### src/rtl/mips_cpu_mem_arbiter_if.sv
// Bus bundle between the CPU fetch/data ports, the shared memory and the arbiter.
// The slave modport is the arbiter's view; master is the CPU/memory environment's view.
interface mips_cpu_mem_arbiter_if;
  logic        instr_req;
  logic [31:0] instr_address;
  logic [31:0] instr_readdata;
  logic        instr_valid;

  logic        data_read;
  logic        data_write;
  logic [31:0] data_address;
  logic [31:0] data_writedata;
  logic [3:0]  data_byteenable;
  logic [31:0] data_readdata;
  logic        data_valid;

  logic [31:0] mem_address;
  logic        mem_read;
  logic        mem_write;
  logic [31:0] mem_writedata;
  logic [3:0]  mem_byteenable;
  logic        mem_waitrequest;
  logic [31:0] mem_readdata;

  logic        busy;

  modport slave (
    input  instr_req, instr_address,
    output instr_readdata, instr_valid,
    input  data_read, data_write, data_address, data_writedata, data_byteenable,
    output data_readdata, data_valid,
    output mem_address, mem_read, mem_write, mem_writedata, mem_byteenable,
    input  mem_waitrequest, mem_readdata,
    output busy
  );

  modport master (
    output instr_req, instr_address,
    input  instr_readdata, instr_valid,
    output data_read, data_write, data_address, data_writedata, data_byteenable,
    input  data_readdata, data_valid,
    input  mem_address, mem_read, mem_write, mem_writedata, mem_byteenable,
    output mem_waitrequest, mem_readdata,
    input  busy
  );
endinterface

### src/rtl/mips_cpu_mem_arbiter.sv
// Arbitrates CPU instruction fetches and data loads/stores onto one shared memory port.
// Define MIPS_CPU_MEM_ARB_ROUND_ROBIN_EN for round-robin instead of fixed DATA priority.
module mips_cpu_mem_arbiter (
  input logic                    clk,
  input logic                    reset,
  mips_cpu_mem_arbiter_if.slave  bus
);

  typedef enum logic [1:0] {StIdle, StInstr, StData} state_e;

  state_e      state_q, state_d;
  logic [31:0] mem_address_q, mem_address_d;
  logic        mem_read_q, mem_read_d;
  logic        mem_write_q, mem_write_d;
  logic [31:0] mem_writedata_q, mem_writedata_d;
  logic [3:0]  mem_byteenable_q, mem_byteenable_d;
  logic [31:0] instr_readdata_q, instr_readdata_d;
  logic [31:0] data_readdata_q, data_readdata_d;
  logic        instr_valid_q, instr_valid_d;
  logic        data_valid_q, data_valid_d;

  logic instr_elig;
  logic data_elig;
  logic grant_data;

`ifdef MIPS_CPU_MEM_ARB_ROUND_ROBIN_EN
  logic last_data_q, last_data_d;
`endif

  // A requester whose valid is high this cycle is still holding its old request.
  always_comb begin
    instr_elig = bus.instr_req & ~instr_valid_q;
    data_elig  = (bus.data_read | bus.data_write) & ~data_valid_q;
`ifdef MIPS_CPU_MEM_ARB_ROUND_ROBIN_EN
    grant_data = data_elig & (~instr_elig | ~last_data_q);
`else
    grant_data = data_elig;
`endif
  end

  always_comb begin
    state_d          = state_q;
    mem_address_d    = mem_address_q;
    mem_read_d       = mem_read_q;
    mem_write_d      = mem_write_q;
    mem_writedata_d  = mem_writedata_q;
    mem_byteenable_d = mem_byteenable_q;
    instr_readdata_d = instr_readdata_q;
    data_readdata_d  = data_readdata_q;
    instr_valid_d    = 1'b0;
    data_valid_d     = 1'b0;
`ifdef MIPS_CPU_MEM_ARB_ROUND_ROBIN_EN
    last_data_d      = last_data_q;
`endif

    unique case (state_q)
      StIdle: begin
        mem_read_d  = 1'b0;
        mem_write_d = 1'b0;
        if (grant_data) begin
          state_d          = StData;
          mem_address_d    = bus.data_address;
          mem_writedata_d  = bus.data_writedata;
          mem_byteenable_d = bus.data_byteenable;
          // A simultaneous read+write is served as a write only.
          mem_write_d      = bus.data_write;
          mem_read_d       = ~bus.data_write;
`ifdef MIPS_CPU_MEM_ARB_ROUND_ROBIN_EN
          last_data_d      = 1'b1;
`endif
        end else if (instr_elig) begin
          state_d          = StInstr;
          mem_address_d    = bus.instr_address;
          mem_byteenable_d = 4'hF;
          mem_read_d       = 1'b1;
          mem_write_d      = 1'b0;
`ifdef MIPS_CPU_MEM_ARB_ROUND_ROBIN_EN
          last_data_d      = 1'b0;
`endif
        end
      end
      StInstr: begin
        if (!bus.mem_waitrequest) begin
          state_d          = StIdle;
          mem_read_d       = 1'b0;
          mem_write_d      = 1'b0;
          instr_readdata_d = bus.mem_readdata;
          instr_valid_d    = 1'b1;
        end
      end
      StData: begin
        if (!bus.mem_waitrequest) begin
          state_d      = StIdle;
          mem_read_d   = 1'b0;
          mem_write_d  = 1'b0;
          data_valid_d = 1'b1;
          if (mem_read_q) begin
            data_readdata_d = bus.mem_readdata;
          end
        end
      end
      default: begin
        state_d     = StIdle;
        mem_read_d  = 1'b0;
        mem_write_d = 1'b0;
      end
    endcase
  end

  always_ff @(posedge clk) begin
    if (reset) begin
      state_q          <= StIdle;
      mem_address_q    <= '0;
      mem_read_q       <= 1'b0;
      mem_write_q      <= 1'b0;
      mem_writedata_q  <= '0;
      mem_byteenable_q <= '0;
      instr_readdata_q <= '0;
      data_readdata_q  <= '0;
      instr_valid_q    <= 1'b0;
      data_valid_q     <= 1'b0;
`ifdef MIPS_CPU_MEM_ARB_ROUND_ROBIN_EN
      last_data_q      <= 1'b0;
`endif
    end else begin
      state_q          <= state_d;
      mem_address_q    <= mem_address_d;
      mem_read_q       <= mem_read_d;
      mem_write_q      <= mem_write_d;
      mem_writedata_q  <= mem_writedata_d;
      mem_byteenable_q <= mem_byteenable_d;
      instr_readdata_q <= instr_readdata_d;
      data_readdata_q  <= data_readdata_d;
      instr_valid_q    <= instr_valid_d;
      data_valid_q     <= data_valid_d;
`ifdef MIPS_CPU_MEM_ARB_ROUND_ROBIN_EN
      last_data_q      <= last_data_d;
`endif
    end
  end

  assign bus.mem_address    = mem_address_q;
  assign bus.mem_read       = mem_read_q;
  assign bus.mem_write      = mem_write_q;
  assign bus.mem_writedata  = mem_writedata_q;
  assign bus.mem_byteenable = mem_byteenable_q;
  assign bus.instr_readdata = instr_readdata_q;
  assign bus.data_readdata  = data_readdata_q;
  assign bus.instr_valid    = instr_valid_q;
  assign bus.data_valid     = data_valid_q;
  assign bus.busy           = (state_q != StIdle);

endmodule

### src/flat_wrapper.sv
// flat-port wrapper written by rule: the top's interface ports become plain ports
module mips_cpu_mem_arbiter_flat 
  (clk, reset, bus_instr_req, bus_instr_address, bus_instr_readdata, bus_instr_valid, bus_data_read, bus_data_write, bus_data_address, bus_data_writedata, bus_data_byteenable, bus_data_readdata, bus_data_valid, bus_mem_address, bus_mem_read, bus_mem_write, bus_mem_writedata, bus_mem_byteenable, bus_mem_waitrequest, bus_mem_readdata, bus_busy);
  mips_cpu_mem_arbiter_if bus_i ();
  input logic clk;
  input logic reset;
  input wire logic [$bits(bus_i.instr_req)-1:0] bus_instr_req;
  input wire logic [$bits(bus_i.instr_address)-1:0] bus_instr_address;
  output wire logic [$bits(bus_i.instr_readdata)-1:0] bus_instr_readdata;
  output wire logic [$bits(bus_i.instr_valid)-1:0] bus_instr_valid;
  input wire logic [$bits(bus_i.data_read)-1:0] bus_data_read;
  input wire logic [$bits(bus_i.data_write)-1:0] bus_data_write;
  input wire logic [$bits(bus_i.data_address)-1:0] bus_data_address;
  input wire logic [$bits(bus_i.data_writedata)-1:0] bus_data_writedata;
  input wire logic [$bits(bus_i.data_byteenable)-1:0] bus_data_byteenable;
  output wire logic [$bits(bus_i.data_readdata)-1:0] bus_data_readdata;
  output wire logic [$bits(bus_i.data_valid)-1:0] bus_data_valid;
  output wire logic [$bits(bus_i.mem_address)-1:0] bus_mem_address;
  output wire logic [$bits(bus_i.mem_read)-1:0] bus_mem_read;
  output wire logic [$bits(bus_i.mem_write)-1:0] bus_mem_write;
  output wire logic [$bits(bus_i.mem_writedata)-1:0] bus_mem_writedata;
  output wire logic [$bits(bus_i.mem_byteenable)-1:0] bus_mem_byteenable;
  input wire logic [$bits(bus_i.mem_waitrequest)-1:0] bus_mem_waitrequest;
  input wire logic [$bits(bus_i.mem_readdata)-1:0] bus_mem_readdata;
  output wire logic [$bits(bus_i.busy)-1:0] bus_busy;
  assign bus_i.instr_req = bus_instr_req;
  assign bus_i.instr_address = bus_instr_address;
  assign bus_instr_readdata = bus_i.instr_readdata;
  assign bus_instr_valid = bus_i.instr_valid;
  assign bus_i.data_read = bus_data_read;
  assign bus_i.data_write = bus_data_write;
  assign bus_i.data_address = bus_data_address;
  assign bus_i.data_writedata = bus_data_writedata;
  assign bus_i.data_byteenable = bus_data_byteenable;
  assign bus_data_readdata = bus_i.data_readdata;
  assign bus_data_valid = bus_i.data_valid;
  assign bus_mem_address = bus_i.mem_address;
  assign bus_mem_read = bus_i.mem_read;
  assign bus_mem_write = bus_i.mem_write;
  assign bus_mem_writedata = bus_i.mem_writedata;
  assign bus_mem_byteenable = bus_i.mem_byteenable;
  assign bus_i.mem_waitrequest = bus_mem_waitrequest;
  assign bus_i.mem_readdata = bus_mem_readdata;
  assign bus_busy = bus_i.busy;
  mips_cpu_mem_arbiter u_core (.clk(clk), .reset(reset), .bus(bus_i));
endmodule
### config.mk
export PLATFORM = ihp-sg13g2
export DESIGN_NAME = mips_cpu_mem_arbiter_flat
export DESIGN_NICKNAME = d
export VERILOG_FILES = /design/src/rtl/mips_cpu_mem_arbiter_if.sv /design/src/rtl/mips_cpu_mem_arbiter.sv /design/src/flat_wrapper.sv
export SDC_FILE = /design/constraint.sdc
export NUM_CORES = 1
export LEC_CHECK = 0
export ABC_AREA = 0
export BUFFER_PORTS_ARGS = -buffer_cell sg13g2_buf_2
export CAP_MARGIN = 30
export CORE_MARGIN = 18
export CORE_UTILIZATION = 25
export DETAILED_ROUTE_END_ITERATION = 8
export GPL_ROUTABILITY_DRIVEN = 0
export PLACE_DENSITY_LB_ADDON = 0.15
export SLEW_MARGIN = 10
export SYNTH_ARGS = -nofsm -noshare
export SYNTH_HDL_FRONTEND = slang
export SYNTH_SLANG_ARGS = --single-unit
### constraint.sdc
create_clock -name clk -period 1.5 [get_ports clk]
set_input_delay 0 -clock clk [delete_from_list [all_inputs] [get_ports clk]]
set_output_delay 0 -clock clk [all_outputs]
set_load 0.02 [all_outputs]
==> results.py, run 1 <==
metrics = {
    "run_status": {
        "status": "finished, violations left",
        "violations": "max-fanout violations",
    },
    "logic_synthesis": {
        "ys_seq_area_share_pct": 58.7,
        "synth_seq_cells": 138,
        "syn_inst": 660,
        "synth-simple-area-share_pct": 15.4,
        "synth_comb_area_leader": "compound AO/OA/AOI/OAI gates",
        "ys.flop_type": "dfrbpq_1",
        "synth_mux_area_share_pct": 0,
        "synth_area_um2": 11500,
        "synthXorXnorAreaFrac_pct": 0,
        "synth_cell_types": 27,
        "avgSynthCellArea_um2": 17.5,
        "synth_warnings": 1,
        "synth-compound-area-share_pct": 16.9,
    },
    "routing": {
        "totalWireLength_mm": 33.0,
        "dr_wl_metal4_um": 291,
        "drt-metal2-wl_mm": 17.4,
        "firstDrtPassIters": 4,
        "dr_wl_metal3_mm": 15.4,
        "drt.antenna.violating_nets": 0,
        "wl_per_cell_um": 25.5,
        "drtIter0Drc": 279,
        "dr_total_vias": 6239,
        "vias_per_cell": 4.83,
        "drc": 0,
    },
    "global_routing": {
        "antenna_found_initial": 0,
        "grt_max_degree": 17,
        "grt_pass1_vias": 6744,
        "gr-total-overflow": 0,
        "grt_util_all_layers_pct": 6.83,
        "grt_pass1_wl_mm": 48.3,
    },
    "final_layout": {
        "nets": 1422,
        "drive_gt1_share_pct": 30.6,
        "areaGrowthSynthToFinish_pct": 63.2,
        "diodes": 0,
    },
    "cts": {
        "clk_pin_slew_worst_paths_ps": 30,
        "cts_tree": "done",
        "numClockSinks": 138,
        "cts_root_buf": "buf_8",
        "clk_latency_ps": 370,
        "clk_path_buf_depth": 3,
        "cts_inserted_buffers": 49,
        "htree_levels": 5,
    },
    "timing": {
        "drv_slew": 0,
        "tightestPinTransition_ps": 415,
        "timing.final.ws_setup_ps": 100,
        "timing.slew.headroom_pct": 83.4,
        "fmax_mhz": 714,
        "drv_fanout": 1,
        "final.setup_skew_ps": 18.7,
        "setup_viol": 0,
        "fin_crit_ps": 1400,
        "grt_setup_unrepaired": "no",
        "tns_ps": 0,
        "fin_crit_sh_pct": 93.3,
        "finalHoldViolCount": 0,
    },
    "critical_path": {
        "startpoint": "u_core.state_q[0]",
        "crit_required_ps": 1760,
        "cp_slowest_cell": "dlygate4sd3_1",
        "slowest_delay_ps": 390,
        "cp.depth": 6,
        "crit_path_end_kind": "flip-flop",
        "r2r_end": "u_core.bus.mem_address[14]",
        "ff2ff_setup_slack_ps": 100,
        "worstSetupEndpoint": "u_core.bus.mem_address[14]",
        "crit_chain": "or2_1, or3_2, buf_1, o21ai_1, a221oi_1, dlygate4sd3_1",
        "path_class": "reg -> reg",
        "cp.buffers_inverters": 2,
        "critPathLaunchType": "flip-flop",
        "critical_path.max_fanout": 6,
        "crit_arrival_ps": 1660,
        "crit_family": "buffers and inverters",
        "reg2reg_from": "u_core.state_q[0]",
        "ff2ff_path_depth": 6,
    },
    "floorplan": {
        "tap_cells": 0,
        "die-area_um2": 62800,
        "fp.dieH_um": 251,
        "die_x_um": 251,
        "std_cell_rows": 56,
        "io_pins": 275,
        "start_util_pct": 25.4,
        "core_area_um2": 45300,
    },
    "pwr": {
        "power_leakage_nw": 1790,
        "power_density_nw_per_um2": 592,
        "vdd_drop_max_mv": 22.3,
    },
    "place": {
        "hpwl_mm": 24.9,
        "pre_cts_ws_ps": 218,
        "port_buffers": 274,
    },
    "min_path": {
        "worst_hold_path_type": "in -> reg",
    },
    "run": {
        "drv_cap": 0,
    },
}
==> tightest hold or removal path: cells and delay by family <==
kind,cells,cell delay (ps)
simple gates,1,30
buf+inv,2,440
compound gates,1,40
==> per-stage QoR <==
| step | hold WS, ps | power [W] | area, um^2 | utilization (%) | std cells |
|---|---|---|---|---|---|
| finish | 159 | 0.0111 | 18800 | 41.5 | 1292 |
| floorplan | 99.2 | 0.00596 | 12500 | - | 797 |
| global placement | 169 | 0.00638 | 15000 | 33.0 | 1093 |
| CTS | 137 | 0.0112 | 18800 | 41.4 | 1289 |
| detailed placement | 170 | 0.00638 | 15000 | 33.0 | 1093 |
| global route | 68.6 | 0.0116 | 18800 | 41.5 | 1292 |
==> power by group <==
part	switching, W	internal (W)
logic	0.000644	0.000587
clock network	0.00138	0.00318
registers	0.0000747	0.00527
==> area by class of cell <==
cell class | count | area (um^2)
flip-flops and latches | 138 | 6760
clock buffers | 49 | 1500
repair buffers | 490 | 5370
inverters | 71 | 386
clock inverters | 10 | 54.4
multi-input cells | 396 | 3720
tie cells | 138 | 1000
fillers | 2839 | 26500
==> what timing repair did <==
action	CTS	global route
hold endpoints to repair	138	0
resized for setup	0	1
endpoints found under the setup margin	0	4
hold buffers	137	0
setup buffers	0	3
==> layout by cell type (no fill, tap or decap), types with 3 or more instances in the layout <==
cell type	netlist	routed
nor3_1	3	3
buf_8	7	36
tiehi	1	138
dfrbpq_1	138	138
o21ai_1	39	39
a21oi_2	30	30
a21oi_1	72	72
nor2_1	5	5
buf_16	1	16
nand2_2	30	30
buf_1	18	71
inv_1	71	81
nand2_1	163	163
buf_4	10	3
nand2b_1	5	5
a221oi_1	32	32
dlygate4sd3_1	0	137
buf_2	18	276
==> per-layer routing <==
metal	track usage, %	part of all wire [%]
Metal2	16.2	53
Metal3	11.5	47
Metal4	0	0.88
Metal5	0	0
==> cells by family (layout without fill, tap and decap cells) <==
kind of cell	after synthesis	after routing
other cells	1	138
buf+inv	125	620
flops	138	138
simple gates	220	220
compound gates	176	176
==> flip-flops by register name (all words and copies together), names as in the netlist <==
| register | cells |
|---|---|
| u_core.bus.data_readdata | 32 |
| u_core.bus.data_valid | 1 |
| u_core.bus.instr_readdata | 32 |
| u_core.bus.instr_valid | 1 |
| u_core.bus.mem_address | 32 |
| u_core.bus.mem_byteenable | 4 |
| u_core.bus.mem_read | 1 |
| u_core.bus.mem_write | 1 |
| u_core.bus.mem_writedata | 32 |
| u_core.state_q | 2 |
==> worst min-delay path by stage <==
stage / cells after the start / startpoint / slack [ps] / end
after floorplan: 2 / bus_data_writedata[10] / 100 / u_core.bus.mem_writedata[10]
after global placement: 3 / bus_data_writedata[19] / 170 / u_core.bus.mem_writedata[19]
after detailed placement: 3 / bus_data_writedata[16] / 170 / u_core.bus.mem_writedata[16]
after CTS: 4 / bus_mem_readdata[7] / 140 / u_core.bus.data_readdata[7]
after global routing: 4 / bus_data_writedata[29] / 70 / u_core.bus.mem_writedata[29]
final: 4 / bus_data_writedata[22] / 160 / u_core.bus.mem_writedata[22]
==> cells in the mapped netlist (2+ instances only) <==
cell type    n  area (um^2)
nand2_1    163         1180
a22oi_1      2         21.7
a21oi_2     30          435
buf_4       10          145
nand3_1      2         18.1
or3_1        2         25.4
nor2_1       5         36.3
dfrbpq_1   138         6760
nor3_1       3         27.2
o21ai_1     39          354
nand2b_1     5         45.4
or2_1        2         18.1
buf_8        7          165
buf_1       18          131
nor3_2       2         32.7
buf_2       18          163
nand2_2     30          327
a21oi_1     72          653
inv_1       71          386
a221oi_1    32          464
nor2b_1      2         18.1
and2_1       2         18.1
(Power assumes the default switching activity.)
==> inputs of run 2 (changes only) <==
Settings changed: RECOVER_POWER set to 50.
==> results.py, run 2 (synthesis gave the netlist of run 1 again) <==
metrics = {
    "pwr": {
        "vdd_drop_max_mv": 21.7,
        "power_leakage_nw": 1790,
        "finalPower_w": 0.0111,
        "power_density_nw_per_um2": 597,
    },
    "critical_path": {
        "critical_path.max_fanout": 6,
        "crit_arrival_ps": 1660,
        "crit_path_end_kind": "flip-flop",
        "path_class": "reg -> reg",
        "critPathLaunchType": "flip-flop",
        "crit_required_ps": 1760,
    },
    "place": {
        "port_buffers": 274,
        "hpwl_mm": 24.9,
    },
    "routing": {
        "dr_total_vias": 6161,
        "vias_per_cell": 4.77,
        "firstDrtPassIters": 4,
        "drc": 0,
        "wl_per_cell_um": 25.4,
        "drtIter0Drc": 245,
        "totalWireLength_mm": 32.8,
        "drt.antenna.violating_nets": 0,
    },
    "global_routing": {
        "grt_pass1_vias": 6744,
        "grt_util_all_layers_pct": 6.83,
        "grt_pass1_wl_mm": 48.3,
        "gr-total-overflow": 0,
        "antenna_found_initial": 0,
        "grt_max_degree": 17,
    },
    "final_layout": {
        "final_common_cell": "buf_1",
        "drive_gt1_share_pct": 20.2,
        "diodes": 0,
        "final_cell_mix": "buf_1 (205), nand2_1 (163), buf_2 (142)",
        "areaGrowthSynthToFinish_pct": 61.0,
        "nets": 1422,
        "utilization_pct": 40.9,
    },
    "cts": {
        "clk_pin_slew_worst_paths_ps": 30,
        "cts_inserted_buffers": 49,
        "cts_root_buf": "buf_8",
        "cts_tree": "done",
        "clk_path_buf_depth": 3,
        "htree_levels": 5,
        "numClockSinks": 138,
        "clk_latency_ps": 380,
    },
    "floorplan": {
        "io_pins": 275,
        "core_area_um2": 45300,
        "fp.dieH_um": 251,
        "tap_cells": 0,
        "start_util_pct": 25.4,
        "std_cell_rows": 56,
        "die-area_um2": 62800,
        "die_x_um": 251,
    },
    "timing": {
        "tightestPinTransition_ps": 413,
        "fin_crit_sh_pct": 93.2,
        "fmax_mhz": 715,
        "timing.slew.headroom_pct": 83.5,
        "drv_fanout": 1,
        "finalHoldViolCount": 0,
        "grt_setup_unrepaired": "no",
        "setup_viol": 0,
        "timing.hold.ws_ps": 158,
        "tns_ps": 0,
        "fin_crit_ps": 1400,
        "drv_slew": 0,
        "final.setup_skew_ps": 20.2,
    },
    "run_status": {
        "status": "finished, violations left",
        "violations": "max-fanout violations",
    },
    "run": {
        "drv_cap": 0,
    },
    "min_path": {
        "worst_hold_path_type": "in -> reg",
    },
}
-- run 2: changes by cell type in the layout (fill, tap and decap cells not counted) --
cell / delta
buf_2: -134
buf_1: +134
-- run 2: final cells by class --
class                           instances  area (um^2)
Clock buffer                           49         1500
Clock inverter                         10         54.4
Fill cell                            2898        26800
Inverter                               71          386
Multi-Input combinational cell        396         3720
Sequential cell                       138         6760
Tie cell                              138         1000
Timing Repair Buffer                  490         5130
-- run 2: metrics by stage --
| stage | setup slack, ps | instances | area (um^2) |
|---|---|---|---|
| 2_1_floorplan | 415 | 797 | 12500 |
| 3_3_place_gp | 239 | 1093 | 15000 |
| 4_1_cts | 7.36 | 1289 | 18800 |
| 6_report | 102 | 1292 | 18600 |
| 3_5_place_dp | 218 | 1093 | 15000 |
| 5_1_grt | 12.2 | 1292 | 18600 |
-- run 2: worst paths after layout --
| check | cells past startpoint | slack [ps] | endpoint | startpoint |
|---|---|---|---|---|
| worst max register to register | 6 | 100 | u_core.bus.mem_address[14] | u_core.state_q[0] |
| worst max-delay path | 6 | 100 | u_core.bus.mem_address[14] | u_core.state_q[0] |
| worst min-delay path | 4 | 160 | u_core.bus.mem_writedata[22] | bus_data_writedata[22] |
| worst min register to register | 2 | 290 | u_core.bus.mem_byteenable[3] | u_core.bus.mem_byteenable[3] |
-- run 2: routing by layer --
layer	vias up	GRT usage, %	routed length [um]	share of wire, %
Metal1	3382	-	-	-
Metal2	2714	16.2	17100	52
Metal3	65	11.5	15300	47
Metal4	0	0	447	1.4
Metal5	-	0	0	0
-- run 2: report_power, final --
part           internal, W  switching [W]  total, W
logic             0.000545       0.000642   0.00119
clock network      0.00318        0.00138   0.00456
registers          0.00527      0.0000707   0.00534
total              0.00899        0.00209    0.0111
-- run 2: what timing repair did --
action                     in CTS  in global routing
hold endpoints to repair      138                  0
setup endpoints to repair       0                  4
hold buffers                  137                  0
resized for setup               0                  1
setup buffers                   0                  3
-- run 2: worst max-delay path: stages (launching register included) --
cell and delay (ps):
dfrbpq_1 220, or2_1 180, or3_2 200, buf_1 120, o21ai_1 120, a221oi_1 60
dlygate4sd3_1 390
